The PDK used here is IHP SG13G2 with a modified .lib file: the timing, capacitance and power values were changed, while the .lef, .gds and wire RC files are unchanged. All results below are for the modified .lib, and differ from what the original PDK gives.

[config.mk]
export PLATFORM = ihp-sg13g2
export DESIGN_NAME = fetch_ctrl
export DESIGN_NICKNAME = d
export VERILOG_FILES = /design/src/rtl/fetch_ctrl.sv
export SDC_FILE = /design/constraint.sdc
export NUM_CORES = 1
export LEC_CHECK = 0
export BUFFER_PORTS_ARGS = -buffer_cell sg13g2_buf_2
export CORE_UTILIZATION = 52
export CTS_CLUSTER_DIAMETER = 40
export DETAILED_ROUTE_END_ITERATION = 8
export LIB_FILES = /design/modified/sg13g2_stdcell_typ_1p20V_25C.lib
export MAX_ROUTING_LAYER = Metal4
export PLACE_DENSITY = 0.88
export SLEW_MARGIN = 10
export SYNTH_ARGS = -nofsm -noshare
export SYNTH_HDL_FRONTEND = slang
export SYNTH_SLANG_ARGS = --single-unit
[constraint.sdc]
create_clock -name clk -period 1.35 [get_ports clk]
set_input_delay 0.27 -clock clk [delete_from_list [all_inputs] [get_ports clk]]
set_output_delay 0.27 -clock clk [all_outputs]
set_load 0.03 [all_outputs]
[src/rtl/fetch_ctrl.sv]
// Instruction-fetch control: owns the fetch PC, tracks the D-stage PC, holds the
// D instruction across stalls and delays the hazard flags by one cycle.
module fetch_ctrl #(
  parameter logic [31:0] RESET_PC = 32'h0000_0000,
  parameter logic [31:0] KILL_PC  = 32'h1000_0000
) (
  input  logic        clk,
  input  logic        rst_n,
  input  logic        stall,
  input  logic        flush,
  input  logic        pc_src,
  input  logic [31:0] pc_target,
  input  logic [31:0] imem_rdata,
  output logic [31:0] imem_addr,
  output logic [31:0] pc_f,
  output logic [31:0] pc_d,
  output logic [31:0] pc_plus4_d,
  output logic [31:0] inst_tmp_1d,
  output logic        flush_1d,
  output logic        stall_1d
);

  localparam int unsigned XLEN    = 32;
  localparam logic [XLEN-1:0] PC_STEP = XLEN'(4);

  typedef enum logic {
    BOOT = 1'b0,
    RUN  = 1'b1
  } state_e;

  state_e            state_q, state_d;
  logic [XLEN-1:0]   pc_f_q, pc_f_d;
  logic [XLEN-1:0]   pc_d_q, pc_d_d;
  logic [XLEN-1:0]   pc_plus4_q, pc_plus4_d_d;
  logic [XLEN-1:0]   inst_tmp_q, inst_tmp_d;
  logic              flush_1d_q, flush_1d_d;
  logic              stall_1d_q, stall_1d_d;

  // State and datapath registers; reset has priority over every input.
  always_ff @(posedge clk) begin
    if (!rst_n) begin
      state_q    <= BOOT;
      pc_f_q     <= RESET_PC;
      pc_d_q     <= KILL_PC;
      pc_plus4_q <= XLEN'(KILL_PC + PC_STEP);
      inst_tmp_q <= '0;
      flush_1d_q <= 1'b0;
      stall_1d_q <= 1'b0;
    end else begin
      state_q    <= state_d;
      pc_f_q     <= pc_f_d;
      pc_d_q     <= pc_d_d;
      pc_plus4_q <= pc_plus4_d_d;
      inst_tmp_q <= inst_tmp_d;
      flush_1d_q <= flush_1d_d;
      stall_1d_q <= stall_1d_d;
    end
  end

  // Next-state and datapath update.
  always_comb begin
    state_d      = state_q;
    pc_f_d       = pc_f_q;
    pc_d_d       = pc_d_q;
    pc_plus4_d_d = pc_plus4_q;
    inst_tmp_d   = inst_tmp_q;
    flush_1d_d   = 1'b0;
    stall_1d_d   = 1'b0;

    unique case (state_q)
      BOOT: begin
        // imem is capturing RESET_PC on this edge, so D gets RESET_PC next.
        state_d      = RUN;
        pc_d_d       = RESET_PC;
        pc_plus4_d_d = XLEN'(RESET_PC + PC_STEP);
        pc_f_d       = XLEN'(RESET_PC + PC_STEP);
      end
      RUN: begin
        flush_1d_d = flush;
        stall_1d_d = stall;

        if (pc_src) begin
          pc_f_d = pc_target;
        end else if (!stall) begin
          pc_f_d = XLEN'(pc_f_q + PC_STEP);
        end

        // pc_d follows whatever address imem is returning data for.
        if (!stall || pc_src) begin
          pc_d_d       = pc_f_q;
          pc_plus4_d_d = XLEN'(pc_f_q + PC_STEP);
        end

        // Snapshot D's instruction before imem re-reads the held F address.
        if (stall && !stall_1d_q) begin
          inst_tmp_d = imem_rdata;
        end
      end
      default: begin
        state_d = BOOT;
      end
    endcase
  end

  assign imem_addr   = pc_f_q;
  assign pc_f        = pc_f_q;
  assign pc_d        = pc_d_q;
  assign pc_plus4_d  = pc_plus4_q;
  assign inst_tmp_1d = inst_tmp_q;
  assign flush_1d    = flush_1d_q;
  assign stall_1d    = stall_1d_q;

endmodule

[ihp-sg13g2_excerpts/config.mk]
# Some lines of ihp-sg13g2/config.mk
# The design's config.mk overrides what is set with ?=.
export DONT_USE_CELLS += \
sg13g2_lgcp_1 \
sg13g2_sighold \
sg13g2_slgcp_1 \
sg13g2_dfrbp_2
export CORE_MARGIN ?= 17.5
export PLACE_DENSITY ?= 0.65
export MIN_ROUTING_LAYER    ?= Metal2
export MAX_ROUTING_LAYER    ?= Metal5
[ihp-sg13g2_excerpts/tech.lef]
# Some lines of ihp-sg13g2/lef/sg13g2_tech.lef
LAYER Metal1
  TYPE ROUTING ;
  DIRECTION HORIZONTAL ;
  PITCH 0.42 ;
  WIDTH 0.16 ;
END Metal1
LAYER Metal2
  TYPE ROUTING ;
  DIRECTION VERTICAL ;
  PITCH 0.48 ;
  WIDTH 0.20 ;
END Metal2
LAYER Metal3
  TYPE ROUTING ;
  DIRECTION HORIZONTAL ;
  PITCH 0.42 ;
  WIDTH 0.20 ;
END Metal3
LAYER Metal4
  TYPE ROUTING ;
  DIRECTION VERTICAL ;
  PITCH 0.48 ;
  WIDTH 0.20 ;
END Metal4
LAYER Metal5
  TYPE ROUTING ;
  DIRECTION HORIZONTAL ;
  PITCH 0.42 ;
  WIDTH 0.20 ;
END Metal5
# Some lines of ihp-sg13g2/lef/sg13g2_stdcell.lef
SITE CoreSite
  CLASS CORE ;
  SIZE 0.48 BY 3.78 ;
END CoreSite
[ihp-sg13g2_excerpts/setRC.tcl]
# Some lines of ihp-sg13g2/setRC.tcl
# kohm/um and pF/um, for estimates until the routed wires are extracted.
set_layer_rc -layer Metal2 -resistance 2.53519E-03 -capacitance 1.69121E-04
set_layer_rc -layer Metal3 -resistance 1.54329E-03 -capacitance 1.82832E-04
set_layer_rc -layer Metal4 -resistance 6.31424E-04 -capacitance 1.66454E-04
set_layer_rc -layer Metal5 -resistance 6.84051E-04 -capacitance 8.57431E-05
set_wire_rc -signal -resistance 2.07259E-03 -capacitance 1.73072E-04
set_wire_rc -clock -resistance 2.48603E-03 -capacitance 1.44812E-04
[ihp-sg13g2_excerpts/modified/cells.lib]
/* modified .lib: these are not the original PDK's values */
/* Excerpt of the modified library that the flow read. It holds, for a selection of cell families,
   the type with the most instances after synthesis of run 1. Some cells of the worst setup path
   after synthesis of run 1 are included. Some of that path's arcs have their delay table, with only
   the index points near the path's slews and loads. Of an arc's conditions, only those that set its
   delay on the path are kept. Further tables are examples, with their first few index points only.
   Other cells, attributes and tables are omitted. */
/* /design/modified/sg13g2_stdcell_typ_1p20V_25C.lib (modified) */
library (sg13g2_stdcell_typ_1p20V_25C) {
  delay_model : table_lookup;
  capacitive_load_unit (1,pf);
  leakage_power_unit : "1pW";
  time_unit : "1ns";
  voltage_unit : "1V";
  nom_voltage : 1.2;
  power_lut_template (POWER_7x7ds1) {
    variable_1 : input_transition_time;
    variable_2 : total_output_net_capacitance;
  }
  lu_table_template (TIMING_DELAY_7x7ds1) {
    variable_1 : input_net_transition;
    variable_2 : total_output_net_capacitance;
  }
  power_lut_template (passive_POWER_7x1ds1) {
    variable_1 : input_transition_time;
  }
  cell (sg13g2_a22oi_1) {
    area : 10.8486;
    cell_leakage_power : 93.0396;
    pin (Y) {
      direction : "output";
      function : "!((A1*A2)+(B1*B2))";
      timing () {
        related_pin : "A1";
        timing_sense : negative_unate;
        timing_type : combinational;
        cell_rise (TIMING_DELAY_7x7ds1) {
          index_1 ("0.0186, 0.0966");
          index_2 ("0.001, 0.0234");
          values ( \
            "0.0329859, 0.113185", \
            "0.0500371, 0.133502" \
          );
        }
      }
    }
    pin (A1) {
      direction : "input";
      capacitance : 0.00332086;
    }
    pin (A2) {
      direction : "input";
      capacitance : 0.00331239;
    }
    pin (B1) {
      direction : "input";
      capacitance : 0.00325052;
    }
    pin (B2) {
      direction : "input";
      capacitance : 0.00322647;
    }
  }
  cell (sg13g2_and2_1) {
    area : 9.072;
    cell_leakage_power : 68.805;
    pin (X) {
      direction : "output";
      function : "(A*B)";
    }
    pin (A) {
      direction : "input";
      capacitance : 0.00246628;
    }
    pin (B) {
      direction : "input";
      capacitance : 0.00246004;
    }
  }
  cell (sg13g2_and4_1) {
    area : 14.5152;
    pin (X) {
      direction : "output";
      function : "(A*B*C*D)";
      timing () {
        related_pin : "C";
        timing_sense : positive_unate;
        timing_type : combinational;
        cell_rise (TIMING_DELAY_7x7ds1) {
          index_1 ("0.0186, 0.0966");
          index_2 ("0.001, 0.0234, 0.039");
          values ( \
            "0.0814062, 0.131335, 0.158407", \
            "0.098391, 0.148493, 0.175757" \
          );
        }
      }
    }
    pin (A) {
      direction : "input";
      capacitance : 0.00229868;
    }
    pin (B) {
      direction : "input";
      capacitance : 0.00242092;
    }
    pin (C) {
      direction : "input";
      capacitance : 0.00241645;
    }
    pin (D) {
      direction : "input";
      capacitance : 0.00242418;
    }
  }
  cell (sg13g2_buf_1) {
    area : 7.2576;
    cell_leakage_power : 84.9441;
    pin (X) {
      direction : "output";
      function : "A";
      internal_power () {
        related_pin : "A";
        rise_power (POWER_7x7ds1) {
          index_1 ("0.0186, 0.0966, 0.174");
          index_2 ("0.001, 0.0234");
          values ( \
            "0.0073716, 0.0079005", \
            "0.00702153, 0.00745505", \
            "0.00707054, 0.00738857" \
          );
        }
      }
    }
    pin (A) {
      direction : "input";
      capacitance : 0.0026029;
    }
  }
  cell (sg13g2_buf_8) {
    area : 23.5872;
    pin (X) {
      direction : "output";
      function : "A";
      timing () {
        related_pin : "A";
        timing_sense : positive_unate;
        timing_type : combinational;
        cell_rise (TIMING_DELAY_7x7ds1) {
          index_1 ("0.0186, 0.0966, 0.174, 0.3294");
          index_2 ("0.001, 0.1872");
          values ( \
            "0.0374332, 0.0862364", \
            "0.0627646, 0.112356", \
            "0.0792449, 0.130152", \
            "0.103075, 0.156972" \
          );
        }
      }
    }
    pin (A) {
      direction : "input";
      capacitance : 0.00985065;
    }
  }
  cell (sg13g2_dfrbpq_1) {
    area : 48.9888;
    cell_leakage_power : 204.206;
    pin (Q) {
      direction : "output";
      function : "IQ";
      timing () {
        related_pin : "CLK";
        timing_sense : non_unate;
        timing_type : rising_edge;
        cell_rise (TIMING_DELAY_7x7ds1) {
          index_1 ("0.0186, 0.0966");
          index_2 ("0.0234, 0.039, 0.0648");
          values ( \
            "0.217125, 0.259575, 0.330007", \
            "0.254508, 0.297071, 0.367153" \
          );
        }
      }
    }
    pin (CLK) {
      direction : "input";
      capacitance : 0.00235423;
      internal_power () {
        rise_power (passive_POWER_7x1ds1) {
          index_1 ("0.0186, 0.0966, 0.174");
          values ( \
            "0.00994212, 0.00959445, 0.00961821" \
          );
        }
      }
    }
    pin (D) {
      direction : "input";
      capacitance : 0.00120668;
    }
    pin (RESET_B) {
      direction : "input";
      capacitance : 0.00432366;
    }
    ff (IQ,IQN) {
      clear : "RESET_B'";
      clocked_on : "CLK";
      next_state : "D";
    }
  }
  cell (sg13g2_inv_1) {
    area : 5.4432;
    cell_leakage_power : 34.6518;
    pin (Y) {
      direction : "output";
      function : "!(A)";
      timing () {
        related_pin : "A";
        timing_sense : negative_unate;
        timing_type : combinational;
        cell_rise (TIMING_DELAY_7x7ds1) {
          index_1 ("0.0186, 0.0966, 0.174");
          index_2 ("0.001, 0.0234, 0.039");
          values ( \
            "0.0183026, 0.0755582, 0.114042", \
            "0.0354517, 0.113367, 0.153384", \
            "0.0440188, 0.143317, 0.188001" \
          );
        }
      }
    }
    pin (A) {
      direction : "input";
      capacitance : 0.00298215;
    }
  }
  cell (sg13g2_mux2_1) {
    area : 18.144;
    cell_leakage_power : 98.5356;
    pin (X) {
      direction : "output";
      function : "(!S*A0)+(S*A1)";
      timing () {
        related_pin : "S";
        timing_sense : negative_unate;
        timing_type : combinational;
        when : "(A0 * !A1)";
        cell_fall (TIMING_DELAY_7x7ds1) {
          index_1 ("0.0966, 0.174");
          index_2 ("0.001, 0.0234");
          values ( \
            "0.180592, 0.249897", \
            "0.202929, 0.272111" \
          );
        }
      }
      internal_power () {
        related_pin : "S";
        rise_power (POWER_7x7ds1) {
          index_1 ("0.0186, 0.0966, 0.174");
          index_2 ("0.001, 0.0234, 0.039");
          values ( \
            "0.0116183, 0.0121054, 0.0121406", \
            "0.0115014, 0.0119638, 0.0120386", \
            "0.0114614, 0.0118333, 0.0119121" \
          );
        }
      }
    }
    pin (A0) {
      direction : "input";
      capacitance : 0.00244688;
    }
    pin (A1) {
      direction : "input";
      capacitance : 0.00253846;
    }
    pin (S) {
      direction : "input";
      capacitance : 0.00444427;
    }
  }
  cell (sg13g2_nand2_1) {
    area : 7.2576;
    cell_leakage_power : 38.1854;
    pin (Y) {
      direction : "output";
      function : "!(A*B)";
    }
    pin (A) {
      direction : "input";
      capacitance : 0.00308795;
    }
    pin (B) {
      direction : "input";
      capacitance : 0.00318659;
    }
  }
  cell (sg13g2_nand4_1) {
    area : 10.8864;
    pin (Y) {
      direction : "output";
      function : "!(A*B*C*D)";
      timing () {
        related_pin : "C";
        timing_sense : negative_unate;
        timing_type : combinational;
        cell_fall (TIMING_DELAY_7x7ds1) {
          index_1 ("0.0186, 0.0966");
          index_2 ("0.001, 0.0234");
          values ( \
            "0.0704788, 0.228831", \
            "0.0933076, 0.255521" \
          );
        }
      }
    }
    pin (A) {
      direction : "input";
      capacitance : 0.003072;
    }
    pin (B) {
      direction : "input";
      capacitance : 0.00322106;
    }
    pin (C) {
      direction : "input";
      capacitance : 0.0032411;
    }
    pin (D) {
      direction : "input";
      capacitance : 0.00320929;
    }
  }
  cell (sg13g2_nor2_1) {
    area : 7.2576;
    cell_leakage_power : 53.071;
    pin (Y) {
      direction : "output";
      function : "!(A+B)";
    }
    pin (A) {
      direction : "input";
      capacitance : 0.00310149;
    }
    pin (B) {
      direction : "input";
      capacitance : 0.00297744;
    }
  }
  cell (sg13g2_nor4_2) {
    area : 21.7728;
    pin (Y) {
      direction : "output";
      function : "!(A+B+C+D)";
      timing () {
        related_pin : "B";
        timing_sense : negative_unate;
        timing_type : combinational;
        cell_rise (TIMING_DELAY_7x7ds1) {
          index_1 ("0.0966, 0.174");
          index_2 ("0.001, 0.0468");
          values ( \
            "0.115959, 0.358959", \
            "0.13049, 0.377645" \
          );
        }
      }
    }
    pin (A) {
      direction : "input";
      capacitance : 0.00587406;
    }
    pin (B) {
      direction : "input";
      capacitance : 0.0058315;
    }
    pin (C) {
      direction : "input";
      capacitance : 0.0057855;
    }
    pin (D) {
      direction : "input";
      capacitance : 0.00564465;
    }
  }
  cell (sg13g2_o21ai_1) {
    area : 9.072;
    cell_leakage_power : 46.8568;
    pin (Y) {
      direction : "output";
      function : "!((A1+A2)*B1)";
      timing () {
        related_pin : "A1";
        timing_sense : negative_unate;
        timing_type : combinational;
        cell_rise (TIMING_DELAY_7x7ds1) {
          index_1 ("0.0186, 0.0966, 0.174");
          index_2 ("0.001, 0.0234, 0.039");
          values ( \
            "0.0461206, 0.154303, 0.228379", \
            "0.0657903, 0.176662, 0.250934", \
            "0.07858, 0.195798, 0.270341" \
          );
        }
      }
    }
    pin (A1) {
      direction : "input";
      capacitance : 0.0032704;
    }
    pin (A2) {
      direction : "input";
      capacitance : 0.00324038;
    }
    pin (B1) {
      direction : "input";
      capacitance : 0.00311334;
    }
  }
  cell (sg13g2_or2_1) {
    area : 9.072;
    cell_leakage_power : 76.9797;
    pin (X) {
      direction : "output";
      function : "(A+B)";
      timing () {
        related_pin : "A";
        timing_sense : positive_unate;
        timing_type : combinational;
        cell_rise (TIMING_DELAY_7x7ds1) {
          index_1 ("0.0186, 0.0966, 0.174");
          index_2 ("0.001, 0.0234");
          values ( \
            "0.0552394, 0.119894", \
            "0.0916598, 0.156827", \
            "0.115147, 0.181167" \
          );
        }
      }
    }
    pin (A) {
      direction : "input";
      capacitance : 0.00229594;
    }
    pin (B) {
      direction : "input";
      capacitance : 0.00213632;
    }
  }
  cell (sg13g2_tiehi) {
    area : 7.2576;
    cell_leakage_power : 29.033;
    pin (L_HI) {
      direction : "output";
      function : "1";
    }
  }
  cell (sg13g2_xnor2_1) {
    area : 14.5152;
    cell_leakage_power : 118.808;
    pin (Y) {
      direction : "output";
      function : "!(A^B)";
      timing () {
        related_pin : "A";
        timing_sense : non_unate;
        timing_type : combinational;
        cell_rise (TIMING_DELAY_7x7ds1) {
          index_1 ("0.0186, 0.0966, 0.174");
          index_2 ("0.001, 0.0234");
          values ( \
            "0.0603797, 0.206921", \
            "0.090951, 0.242627", \
            "0.109942, 0.273467" \
          );
        }
      }
    }
    pin (A) {
      direction : "input";
      capacitance : 0.00500339;
    }
    pin (B) {
      direction : "input";
      capacitance : 0.0045286;
    }
  }
}
Results with the modified .lib:
Cells and area after synthesis of run 1, for the excerpt's cell types
{"cell_type": "dfrbpq_1", "count": 129, "area_um2": 6319.6}
{"cell_type": "buf_1", "count": 68, "area_um2": 493.5}
{"cell_type": "inv_1", "count": 52, "area_um2": 283.0}
{"cell_type": "nand2_1", "count": 51, "area_um2": 370.1}
{"cell_type": "o21ai_1", "count": 47, "area_um2": 426.4}
{"cell_type": "a22oi_1", "count": 44, "area_um2": 477.3}
{"cell_type": "and2_1", "count": 44, "area_um2": 399.2}
{"cell_type": "mux2_1", "count": 41, "area_um2": 743.9}
{"cell_type": "nor2_1", "count": 29, "area_um2": 210.5}
{"cell_type": "xnor2_1", "count": 20, "area_um2": 290.3}
{"cell_type": "nand4_1", "count": 12, "area_um2": 130.6}
{"cell_type": "and4_1", "count": 8, "area_um2": 116.1}
{"cell_type": "buf_8", "count": 7, "area_um2": 165.1}
{"cell_type": "nor4_2", "count": 4, "area_um2": 87.1}
{"cell_type": "or2_1", "count": 2, "area_um2": 18.1}
{"cell_type": "tiehi", "count": 1, "area_um2": 7.3}
{"cell_type": "other types (16)", "count": 130, "area_um2": 1424.3}
{"cell_type": "all cells", "count": 689, "area_um2": 11962.5}

Cell delays on the worst setup path before layout of run 1
Ideal clock, no wire load.
{"block": "synth_launch", "path_type": "register to register", "launch_clock_arrival_ns": 0.0000}
{"cell_type": "dfrbpq_1", "pins": "CLK to Q", "edge_in_out": "rise to rise", "input_slew_ns": 0.0000, "fanout": 3, "output_load_pF": 0.0426, "cell_delay_ns": 0.2606, "out_arrival_ns": 0.2606}
{"cell_type": "buf_8", "pins": "A to X", "edge_in_out": "rise to rise", "input_slew_ns": 0.1766, "fanout": 7, "output_load_pF": 0.0227, "cell_delay_ns": 0.0856, "out_arrival_ns": 0.3462}
{"cell_type": "and4_1", "pins": "C to X", "edge_in_out": "rise to rise", "input_slew_ns": 0.0216, "fanout": 1, "output_load_pF": 0.0100, "cell_delay_ns": 0.1022, "out_arrival_ns": 0.4484}
{"cell_type": "buf_8", "pins": "A to X", "edge_in_out": "rise to rise", "input_slew_ns": 0.0409, "fanout": 7, "output_load_pF": 0.0227, "cell_delay_ns": 0.0504, "out_arrival_ns": 0.4987}
{"cell_type": "nand4_1", "pins": "C to Y", "edge_in_out": "rise to fall", "input_slew_ns": 0.0173, "fanout": 3, "output_load_pF": 0.0113, "cell_delay_ns": 0.1426, "out_arrival_ns": 0.6414}
{"cell_type": "nor4_2", "pins": "B to Y", "edge_in_out": "fall to rise", "input_slew_ns": 0.1598, "fanout": 3, "output_load_pF": 0.0123, "cell_delay_ns": 0.1886, "out_arrival_ns": 0.8300}
{"cell_type": "mux2_1", "pins": "S to X", "edge_in_out": "rise to fall", "input_slew_ns": 0.1513, "fanout": 1, "output_load_pF": 0.0029, "cell_delay_ns": 0.2022, "out_arrival_ns": 1.0322}
{"cell_type": "nor3_1", "pins": "C to Y", "edge_in_out": "fall to rise", "input_slew_ns": 0.0368, "fanout": 1, "output_load_pF": 0.0012, "cell_delay_ns": 0.0551, "out_arrival_ns": 1.0872}
{"block": "synth_path_end", "arrival_ns": 1.0872, "required_time_ns": 1.2266, "setup_slack_ns": 0.1394}

Results with the modified .lib:
==> results of run 1 <==
-- cells by family (layout without fill, tap and decap cells) --
kind of cell | Yosys count | count (layout)
DFF | 129 | 129
other | 1 | 129
buffers and inverters | 146 | 418
and+or+nand+nor | 205 | 205
AOI/OAI and AO/OA | 134 | 134
xor gates and xnor gates | 33 | 33
muxes | 41 | 41
-- registers in the layout, indices dropped and copies added, names as in the netlist --
register	count
flush_1d	1
imem_addr	32
inst_tmp_1d	32
pc_d	32
pc_plus4_d	30
stall_1d	1
state_q	1
-- power groups by stage --
stage               sequential (uW)  clock [uW]  combinational, uW
floorplan                      4920           0                339
global placement               4830           0                691
detailed placement             4840           0                703
CTS                            4810        6010                709
global route                   4820        6220                771
finish                         4810        5990                717
-- Yosys cell counts, drive strengths merged --
library cell | count | area [sq um]
and3 | 10 | 127
and4 | 8 | 116
a221oi | 13 | 189
and2 | 44 | 399
buf | 94 | 847
nor3 | 13 | 125
nor4 | 6 | 109
or2 | 2 | 18.1
a22oi | 44 | 477
nor2 | 29 | 210
nand4 | 12 | 131
a21oi | 24 | 218
nand2b | 3 | 27.2
tiehi | 1 | 7.26
xor2 | 13 | 189
nand3 | 19 | 172
xnor2 | 20 | 290
mux2 | 41 | 744
nor2b | 4 | 39.9
a21o | 6 | 76.2
inv | 52 | 283
nand2 | 51 | 370
nand3b | 4 | 50.8
dfrbpq | 129 | 6320
o21ai | 47 | 426
-- final cells by class --
| type | instances | area, sq um | share of cell area |
|---|---|---|---|
| sequential | 129 | 6320 | 0.388 |
| timing repair buffer | 316 | 2720 | 0.167 |
| tie | 129 | 936 | 0.0575 |
| clock buffer | 50 | 1510 | 0.0928 |
| inverter | 52 | 283 | 0.0174 |
| multi-input combinational | 413 | 4510 | 0.277 |
-- path summary, 6_finish.rpt --
check                  from  slack, ps              to  cells after the start
min                   flush        130        flush_1d                      2
min reg2reg  pc_plus4_d[22]        250  pc_plus4_d[22]                      2
max reg2reg    imem_addr[8]        140   imem_addr[30]                      5
max            imem_addr[8]        140   imem_addr[30]                      5
-- worst max-delay path, stage by stage, from the launching register on --
cell	delay, ps
dfrbpq_1	230
and4_1	180
nand4_1	190
nor4_2	210
mux2_1	220
nor3_1	60
-- layout by cell type, fill, tap and decap left out, drive strengths merged, types with 8 or more instances in the layout --
cell	netlist	routed
o21ai	47	47
a22oi	44	44
and3	10	10
and2	44	44
nor3	13	13
nand3	19	19
nand2	51	51
nand4	12	12
a21oi	24	24
nor2	29	29
xnor2	20	20
dfrbpq	129	129
buf	94	366
inv	52	52
xor2	13	13
tiehi	1	129
a221oi	13	13
and4	8	8
mux2	41	41
-- metal layers --
metal	track usage	vias up	routed length [um]
Metal1	-	3086	-
Metal2	0.300	2705	16600
Metal3	0.173	219	12500
Metal4	0.00541	0	1560
Metal5	-	-	0
-- through the flow --
stage	setup slack (ps)	utilization	power (uW)
finish	137	0.730	11500
detailed placement	167	0.663	5540
global placement	189	0.663	5520
CTS	136	0.730	11500
floorplan	139	-	5260
global route	49.8	0.730	11800
==> results list, run 1 <==
* Run status: finished with violations
- The checks that failed: max-fanout violations.
- Unrepaired setup endpoints after global routing: no
* Number of detailed-routing iterations run before antenna repair: 4
- Highest Clock Rate: 824 MHz
* Number of DRC violations after detailed-routing iteration 0: 408
- Mean cell area of the mapped netlist: 17.4 sq um
* Via count of the first global-routing pass: 6,260
* Post-layout minimum cycle time: 1210 ps
* NetSw: 1920 uW
- Port Buffers: 230
- The first global-routing pass estimated 45,400 um of wire.
- Global route overflow: 0
- After routing, the total negative slack on setup checks comes to 0 ps.
* Vertical die dimension: 187 um
* Pwr/cell area: 708 nW/um^2
- After clock tree synthesis, the repair step resized 0 gates.
- The synthesized netlist occupies a cell area of 12,000 sq um.
- The min-delay analysis places its worst path in the category primary input to register.
- Once layout is complete, the cells apart from fillers number 1,089.
* # Post-CTS Setup Buffers: 0
- Measured against the total synthesized area, the mux share comes to 0.0622.
- Pin slew with the least headroom to its limit: 293 ps
* Worst voltage drop across the vdd grid: 17,000 uV
- The tool flagged a number of max-cap violations equal to 0.
* Final hold viol count: 0
- Initial core utilization: 0.537
- Global-route total usage across every layer: 0.161
- Arrival time at the worst endpoint: 1330 ps
* Total Nets Final: 1,159
* Core Box Area: 22,300 sq um
- Synthesized-area fraction occupied by and/or/nand/nor cells: 0.158
- 0 antenna diodes ended up in the layout.
- The worst pin sits at a relative slew slack of 0.883.
- For this run, the number of Yosys warnings is 1.
* Launching element type of the critical path: register
- Number of nets with antenna violations after routing: 0
* Pin count of the biggest net entering global routing: 17
- Required @ worst endpoint: 1470 ps
- TritonCTS built the clock tree.
- LEAKAGE: 0.269 uW
- Summing over every cut layer, the via total after detailed routing is 6,010.
- The critical path in this run is classified as register to register.
* Final instance area: 16,300 sq um
- The congestion estimate from routability-driven global placement came to 0.686.
- Post-DP Area: 14,800 sq um
- Counting the buffers created by CTS gives 49.
- Wire per inst: 28.1 um
- Clock sink count: 129
- The worst setup path is captured at a register.
- H-Tree Depth: 5
- Insertion delay to the later sink of the worst-skew pair: 250 ps
* Worst hold margin: 134 ps
- Part of the power in the clock network: 0.520
- For this run, the register share of the synthesized area comes to 0.528.
- The wire-length estimate of the detail-placed layout is 24,100 um.
- Number of buffers on the longest clock path: 3
- For this design, the CTS-stage hold fixing added 0 buffers.
- Setup violations remaining at the end of the flow were counted as 0.
* Register bit total from synthesis: 129
* Well-tap cell count: 0
- Dividing the detail-routed via count by the number of cells gives 5.52.
- Clock-pin slew was measured on the worst setup and hold paths at 20 ps.
* Sequential group share of total power: 0.418
* Distinct cell type count after synthesis: 32
- In the routed design, unresolved DRC markers number 0.
- For the final database, setup skew stands at 3.76 ps.
* Post-synthesis xor/xnor area fraction: 0.0400
- Number of I/O pins: 231
- Synthesis produced a netlist whose cell count is 689.
- Along the worst path, the maximum fanout reaches 8.
* Area growth, synth to finish: 36.1%
* Dominant combinational cell family by area after synthesis: simple AND/OR/NAND/NOR gates
- Of the total power, combinational logic draws 0.062.
- Count of filler cells inserted in the layout: 998
* Final cycle utilization of the critical path: 0.898
* Total Routed Length: 30,600 um
- Share of the synthesized area in compound gates (AO/OA/AOI/OAI): 0.116
- Pins over their fanout limit: 1
- The internal power of the cells totals 9600 uW.
* Floorplan die area: 34,900 sq um
- After floorplanning, the core was divided into 39 placement rows.
- Of the total power, the share spent switching nets is 0.167.
- Root Buffer: buf_8
- In the final layout, the share of cells above drive strength 1 is 0.275.
- Total placed cells including tap cells: 1,039
- In this run the horizontal extent of the chip is 187 um.
- The count of pins over their slew limit came to 0.
- Number of antenna violations at the first check in global routing: 0
Note: power is estimated with default switching activity, not from simulation.
==> run 2, diff against run 1 <==
--- a/config.mk
+++ b/config.mk
@@ -6,12 +6,13 @@
 export NUM_CORES = 1
 export LEC_CHECK = 0
 export BUFFER_PORTS_ARGS = -buffer_cell sg13g2_buf_2
-export CORE_UTILIZATION = 52
+export CORE_UTILIZATION = 47
 export CTS_CLUSTER_DIAMETER = 40
 export DETAILED_ROUTE_END_ITERATION = 8
 export LIB_FILES = /design/modified/sg13g2_stdcell_typ_1p20V_25C.lib
 export MAX_ROUTING_LAYER = Metal4
-export PLACE_DENSITY = 0.88
+export PLACE_DENSITY = 0.84
+export RECOVER_POWER = 100
 export SLEW_MARGIN = 10
 export SYNTH_ARGS = -nofsm -noshare
 export SYNTH_HDL_FRONTEND = slang
==> constraint.sdc (replaced) <==
create_clock -name clk -period 1 [get_ports clk]
set_input_delay 0.2 -clock clk [delete_from_list [all_inputs] [get_ports clk]]
set_output_delay 0.2 -clock clk [all_outputs]
set_load 0.03 [all_outputs]
Results with the modified .lib:
==> run 2 against run 1 <==
Clock skew grew 1.2 ps. Wire length grew 3.5%. Sequential cell count is the same. Sequential power grew 35%. Die area grew 8.6%. Total power grew 35%. Worst hold slack lost 71 ps. Clock power grew 36%. Setup slack lost 170 ps. Largest cell class unchanged. The flow finishes with violations (max-fanout violations, negative setup slack). Largest power group unchanged. Cell count grew 5.2%. Critical path depth grew 1. Final area grew 1.4%.
==> results list, run 2 (synthesis results as in run 1) <==
* Run status: finished with violations
- Violations in the final reports: max-fanout violations, negative setup slack
- TritonCTS built the clock tree.
- The count of inserted tapcells came to 0 (unchanged).
- The transition time of the tightest slew-check pin is 157 ps (-137 ps).
* Core Box Area: 24,600 sq um (+10%)
- Number of buffers on the longest clock path: 3 (unchanged)
- The core occupancy in the finished layout was 0.671 (-0.0597).
* Number of antenna violations at the first check in global routing: 0 (unchanged)
* Highest-count cells in the layout ignoring fill and taps: 286 x buf_1, 129 x tiehi, 110 x dfrbpq_1, 85 x buf_2, 52 x inv_1
- From synthesis to final layout, the design area changed by 38.0%.
- The number of max-cap violations was 0 (unchanged).
* Final hold viol count: 0 (unchanged)
- The critical path in this run is classified as register to register.
- Global-route total usage across every layer: 0.150 (-0.0104)
- Global-route wire length before repair: 46,700 um (+3.0%)
* Initial core utilization: 0.486 (-0.0509)
- The total number of vias was 6,243 (+3.9%).
- Count of filler cells inserted in the layout: 1,273 (+28%)
* Routability congestion estimate from global placement: 0.700 (+2.1%)
- The half-perimeter wire length after placement is 24,800 um (+3.2%).
- Global route overflow: 0 (unchanged)
- The number of rows in the core area is 41 (+5.1%).
- The full die area came to 37,800 sq um (+8.6%).
- Clock buffers created by TritonCTS: 49 (unchanged)
- Number of nets with antenna violations after routing: 0 (unchanged)
- The post-detailed-route wirelength per cell was 27.6 um (-1.6%).
* Clock slew seen by the registers of the worst setup and hold paths: 20 ps (about the same)
- Setup repair after global routing could not meet its margin everywhere.
- The routed via count divided by cell count came to 5.45 (-1.3%).
* Dpl ws: -36.0 ps (-203 ps)
- The worst slew margin relative to its limit is 0.937 (+0.0545).
- Total placed cells including tap cells: 1,074 (+3.4%)
- Kind of end point of the critical path: register
- The number of remaining DRC errors is 0 (unchanged).
* LEAKAGE: 0.324 uW (+20%)
* Number of hold buffers added after cts: 0 (unchanged)
- The boundary pin count came to 231 (unchanged).
- The ratio of cells with drive above 1 in the final layout is 0.153 (-0.122).
- The required time of the critical path is 1140 ps (-330 ps).
- Worst hold margin: 62.3 ps (-71.2 ps)
- Final cycle utilization of the critical path: 1.04 (+0.137)
- Pin count of the biggest net entering global routing: 17 (unchanged)
- The final number of setup-violating endpoints came to 5 (+5).
- The count of placed standard cells in the final layout, fillers left out came to 1,146 (+5.2%).
- The area occupied by multi-input gates came to 4530 sq um (+0.44%).
* Post-Route Setup TNS: -114 ps (-114 ps)
- The maximum clock frequency came to 966 MHz (+17%).
* Skew final: 4.99 ps (+1.23 ps)
- Root Buffer: buf_8
* Number of DRC violations after detailed-routing iteration 0: 438 (+7.4%)
- The chip width was 195 um (+4.2%).
- Pwr/cell area: 944 nW/um^2 (+33%)
* Total Routed Length: 31,700 um (+3.5%)
- Top fanout value on the critical path: 5 (-3)
- The overall die height came to 195 um (+4.2%).
- Arrival time at the worst endpoint: 1170 ps (-160 ps)
- Post-layout worst setup margin: -35.3 ps (-172 ps)
* Post-layout minimum cycle time: 1040 ps (-178 ps)
* Clock sink count: 129 (unchanged)
- The min-delay analysis places its worst path in the category primary input to register.
- FF/Latch Area: 6350 sq um (+0.55%)
* Via count of the first global-routing pass: 6,308 (+0.77%)
* H-Tree Depth: 5 (unchanged)
- Launching element type of the critical path: register
- Leaving out fill and tap cells, the most frequent cell in the layout is buf_1.
- The detailed-routing iteration count for the pre-antenna-repair pass is 5 (+1).
- Port Buffers: 230 (unchanged)
- The worst-case vdd ir drop is 85,000 uV (+400%).
* ANT cells: 0 (unchanged)
- The count of pins over their slew limit is 0 (unchanged).
- Insertion delay to the later sink of the worst-skew pair: 250 ps (about the same)
* Total Nets Final: 1,212 (+4.6%)
* Pins over their fanout limit: 1 (unchanged)
run 2: changes by cell type in the layout (fill, tap and decap cells not counted), moves of 3 or more:
cell	before	now
buf_1	81	286
dfrbpq_2	0	19
and4_2	0	3
dfrbpq_1	129	110
buf_2	236	85
and4_1	8	5
run 2: power breakdown:
group | internal, uW | switching, uW | total, uW
combinational | 382 | 572 | 954
sequential | 6450 | 44.2 | 6500
clock | 6160 | 1980 | 8140
run 2: critical path, stage by stage (launching register included):
cell and delay, ps:
dfrbpq_1 220, and4_1 130, nand4_1 80, buf_1 70, nor4_2 160, mux2_1 200, a21o_1 60
run 2: layout make-up:
class	count	area share
Sequential cell	129	0.385
Multi-Input combinational cell	413	0.274
Timing Repair Buffer	369	0.174
Clock buffer	54	0.0933
Tie cell	129	0.0567
Inverter	52	0.0171
run 2: path summary, 6_finish.rpt:
path / start / endpoint / slack (ps) / depth (start not counted)
max: imem_addr[16] / pc_plus4_d[31] / -40 / 6
min: flush / flush_1d / 60 / 2
max reg2reg: imem_addr[16] / pc_plus4_d[31] / -40 / 6
min reg2reg: pc_plus4_d[23] / pc_plus4_d[23] / 250 / 2
run 2: per-layer routing:
layer / vias to the layer above / wire (um) / GRT usage / part of all wire
Metal1: 3208 / - / - / -
Metal5: - / 0 / - / 0
Metal3: 235 / 13200 / 0.166 / 0.42
Metal2: 2800 / 17100 / 0.280 / 0.54
Metal4: 0 / 1370 / 0.00151 / 0.043
run 2: stage by stage:
stage | instance area, sq um | total power (uW)
after CTS | 16700 | 15700
after global routing | 16500 | 16000
after floorplan | 13000 | 7110
after detailed placement | 15100 | 7520
final | 16500 | 15600
after global placement | 15100 | 7500
run 2: what timing repair did:
action / CTS / global route
endpoints found under the setup margin: 5 / 27
pin swaps: 3 / 27
setup buffers: 3 / 17
gates resized for setup: 0 / 21
==> run 3, diff against run 2 <==
--- a/config.mk
+++ b/config.mk
@@ -5,8 +5,9 @@
 export SDC_FILE = /design/constraint.sdc
 export NUM_CORES = 1
 export LEC_CHECK = 0
+export ABC_AREA = 1
 export BUFFER_PORTS_ARGS = -buffer_cell sg13g2_buf_2
-export CORE_UTILIZATION = 47
+export CORE_UTILIZATION = 46
 export CTS_CLUSTER_DIAMETER = 40
 export DETAILED_ROUTE_END_ITERATION = 8
 export LIB_FILES = /design/modified/sg13g2_stdcell_typ_1p20V_25C.lib
Results with the modified .lib:
==> run 3 against run 2 <==
The flow still finishes with violations (max-fanout violations, negative setup slack). Maximum frequency shrank 34%. First-iteration DRC count shrank 8.2%. Die area shrank 6.5%. Sequential cell count is the same. Clock power shrank 1%. Synthesized cell count shrank 3.2%. Non-clock buffer count grew 1. Via count shrank 3.6%. Setup slack lost 530 ps. Count of clock-buffer cells in the layout shrank 3. Wire length shrank 10%. Area after synthesis shrank 9.8%.
==> results list, run 3 <==
* Number of buffers on the longest clock path: 3 (unchanged)
* Sequential cell area fraction in the yosys report: 0.586 (+0.0577)
- The net total in the final layout came to 1,209 (-0.25%).
* Stages on the worst setup path: 17 (+11)
* Skew final: 5.64 ps (+0.647 ps)
- Port Buffers: 230 (unchanged)
* Register bit total from synthesis: 129 (unchanged)
- Well-tap cell count: 0 (unchanged)
- Routed via count: 6,018 (-3.6%)
- Commonest cells post-synth: 129 x dfrbpq_1, 87 x inv_1, 79 x nor2_1
- Classification of the worst setup path: register to register
- The maximum clock frequency is 640 MHz (-34%).
* Final Slew Violations: 0 (unchanged)
- The maximum number of pins on one net before global-route repair came to 17 (unchanged).
* Crit-path cells: and3_2 -> and4_2 -> and3_2 -> and3_2 -> and3_2 -> and3_2 -> and3_2 -> and3_2 -> and3_2 -> and3_2 -> buf_1 -> buf_8 -> and3_1 -> and3_2 -> and3_1 -> o21ai_1 -> a21oi_1
* Violations in the final reports: max-fanout violations, negative setup slack
* Critical Path Most Common Cell: and3_2
- Root Buffer: buf_8
* Final std cells w/o fill: 1,140 (-0.52%)
* Final count of negative-setup-slack endpoints: 38 (+33)
- Clock buffers created by TritonCTS: 49 (unchanged)
- The total global-route track usage came to 0.145 (-0.00520).
- Vertical die dimension: 188 um (-3.3%)
- The slowest stage of the critical path belongs to the cell dfrbpq_2.
* Clock slew seen by the registers of the worst setup and hold paths: 10 ps (about the same)
* Post-layout worst setup margin: -563 ps (-528 ps)
- Switching share of power: 0.176 (+0.00983)
- Total number of placement rows: 40 (-2.4%)
- Global-route wire length before repair: 42,400 um (-9.3%)
- DR DRC count: 0 (unchanged)
- In this run the critical register-to-register path is captured at imem_addr[31].
- The routed via count divided by cell count came to 5.28 (-3.1%).
- Worst-case register-to-register setup slack: -560 ps (-530 ps)
- Number of I/O pins: 231 (unchanged)
- Global route overflow: 0 (unchanged)
* Cells taking the most area after synthesis: dfrbpq_1 59%, a21oi_1 6.1%, o21ai_1 6.1%, nor2_1 5.3%, buf_1 5.0%
- The placeable core region came to 23,100 sq um (-6.3%).
- The flow ran to the end, but the final reports show violations.
- Pin slew with the least headroom to its limit: 153 ps (-3.63 ps)
- The most common cell in the synthesized netlist is dfrbpq_1.
- Cell count after synthesis: 667 (-3.2%)
- The instance area at placement was 14,500 sq um (-4.4%).
- The via count of the first global-routing pass came to 5,961 (-5.5%).
- Highest-count cells in the layout ignoring fill and taps: 276 x buf_1, 129 x tiehi, 126 x dfrbpq_1, 86 x buf_2, 84 x inv_1
- The hold-fix buffer count after cts came to 0 (unchanged).
- LEAKAGE: 0.301 uW (-7.1%)
- Required @ worst endpoint: 1130 ps (about the same)
- Number of nets with antenna violations after routing: 0 (unchanged)
* Number of instances on the worst hold path: 2 (unchanged)
* Total of warnings raised by yosys: 1 (unchanged)
- Horizontal extent of the die: 188 um (-3.3%)
- The initial DRC count is 402 (-8.2%).
- The number of placed instances with taps included came to 1,076 (+0.19%).
* Post-layout minimum cycle time: 1560 ps (+528 ps)
* Insertion delay to the later sink of the worst-skew pair: 240 ps (about the same)
* Launching element type of the critical path: register
* H-Tree Depth: 5 (unchanged)
- Category of cells accounting for the largest share of critical-path delay: simple AND/OR/NAND/NOR gates
- Slew HR: 0.939 (+0.00145)
* Worst-case hold path end point: flush_1d
* Pwr/cell area: 1010 nW/um^2 (+6.6%)
* Predominant post-synthesis flop cell: dfrbpq_1
- In this run the critical register-to-register path is launched from imem_addr[4].
- Leaving out fill and tap cells, the most frequent cell in the layout is buf_1.
- Detail Route Metal4 WL: 1290 um (-6.3%)
- The full die area came to 35,400 sq um (-6.5%).
- The number of max-cap violations is 0 (unchanged).
- Worst reg2reg path depth: 17 (+11)
- The overall power of the completed layout came to 15,800 uW (+1.6%).
- The sequential cell fraction of total power is 0.418 (about the same).
- The startpoint identified for the worst hold timing path is flush.
- Metal3 routed wirelength: 12,500 um (-5.9%)
- Distinct cell type count after synthesis: 23 (-28%)
- The data arrival time of the worst path was 1690 ps (+520 ps).
- The worst hold path belongs to the class primary input to register.
- The post-detailed-route wirelength per cell was 24.9 um (-9.8%).
- The internal power came to 13,100 uW (+0.43%).
- The number of hold-slack violations in the final timing report came to 0 (unchanged).
* Clock sink count: 129 (unchanged)
* Unrepaired setup endpoints after global routing: yes
- The initial standard-cell utilization of the core is 0.467 (-0.0185).
- Kind of end point of the critical path: register
- Combined buffer and inverter count along the critical path: 2 (+1)
- The overall routed net length came to 28,400 um (-10%).
- Share of cells above drive strength 1: 0.165 (+0.0122)
- The setup TNS is -13,510 ps (-13,400 ps).
* Synth area leader: dfrbpq_1
- Util after Layout: 0.682 (+0.0115)
- Part of the power in the clock network: 0.508 (-0.014)
- The cell area after technology mapping was 10,800 sq um (-9.8%).
* Final cycle utilization of the critical path: 1.56 (+0.528)
- Longest individual stage delay on the worst path: 170 ps (-50 ps)
* Portion of synthesized cell area occupied by the leading cell type: 0.586 (+0.0577)
- Routability congestion estimate from global placement: 0.749 (+6.9%)
* ANT cells: 0 (unchanged)
- Mean cell area of the mapped netlist: 16.2 sq um (-6.9%)
- TritonCTS clock tree: done
- The cell area after layout was 15,700 sq um (-4.7%).
- NetSw: 2800 uW (+7.6%)
- Combinational share of power: 0.074 (+0.013)
- Area growth, synth to finish: 46.0%
- Number of antenna violations at the first check in global routing: 0 (unchanged)
- Detail Placement HPWL: 22,100 um (-11%)
- Pins over their fanout limit: 1 (unchanged)
* Top fanout value on the critical path: 4 (-1)
* Metal2 routed wirelength after detailed routing: 14,700 um (-14%)
* Worst voltage drop across the vdd grid: 30,400 uV (-64%)
* Number of detailed-routing iterations run before antenna repair: 5 (unchanged)
run 3: cell types whose count changed after synthesis, moves of 25 or more:
cell / before / now
inv_1: 52 / 87
nor2_1: 29 / 79
and2_1: 44 / 4
a21oi_1: 24 / 72
mux2_1: 41 / 0
o21ai_1: 47 / 72
run 3: worst max path at each step:
stage | from | end | slack, ps
2_1_floorplan | imem_addr[2] | imem_addr[29] | -660
3_3_place_gp | imem_addr[4] | imem_addr[28] | -510
3_5_place_dp | imem_addr[4] | imem_addr[29] | -550
4_1_cts | imem_addr[2] | imem_addr[29] | -560
5_1_grt | imem_addr[4] | imem_addr[29] | -630
6_report | imem_addr[4] | imem_addr[31] | -560
run 3: through the flow:
| step | hold WS, ps | setup slack, ps |
|---|---|---|
| 2_1_floorplan | 232 | -656 |
| 3_3_place_gp | 253 | -509 |
| 3_5_place_dp | 252 | -548 |
| 4_1_cts | 44.1 | -557 |
| 5_1_grt | 44.0 | -632 |
| 6_report | 67.1 | -563 |
run 3: power groups by stage:
| stage | Combinational, uW | Sequential, uW | Clock (uW) |
|---|---|---|---|
| 4_1_cts | 1270 | 6630 | 8090 |
| 3_3_place_gp | 1240 | 6650 | 0 |
| 6_report | 1180 | 6620 | 8050 |
| 3_5_place_dp | 1260 | 6650 | 0 |
| 5_1_grt | 1280 | 6640 | 8360 |
| 2_1_floorplan | 454 | 6840 | 0 |
run 3: kinds of logic (layout without fill, tap and decap cells):
| group | Yosys count | count (layout) | synth area share |
|---|---|---|---|
| xor gates and xnor gates | 4 | 4 | 0.00538 |
| and+or+nand+nor | 167 | 167 | 0.122 |
| DFF | 129 | 129 | 0.586 |
| buffers and inverters | 163 | 508 | 0.0964 |
| other | 1 | 129 | 0.000673 |
| AOI/OAI and AO/OA | 203 | 203 | 0.189 |
run 3: what timing repair did:
item                                   in CTS  in global routing
gates resized for setup                    11                 20
endpoints found under the hold margin       0                  0
pin swaps                                  17                 15
setup endpoints to repair                  36                 41
setup buffers                              10                  8
run 3: routing by layer:
metal,vias up,share of wire,global-route usage
Metal1,3125,-,-
Metal2,2691,0.52,0.264
Metal3,202,0.44,0.164
Metal4,0,0.045,0.00189
Metal5,-,0,-
run 3: cell type report:
type                       instances  area, sq um
multi-input combinational        374         3500
clock buffer                      51         1520
tie                              129          936
fill                            1187         7340
inverter                          87          479
timing repair buffer             370         2990
sequential                       129         6330
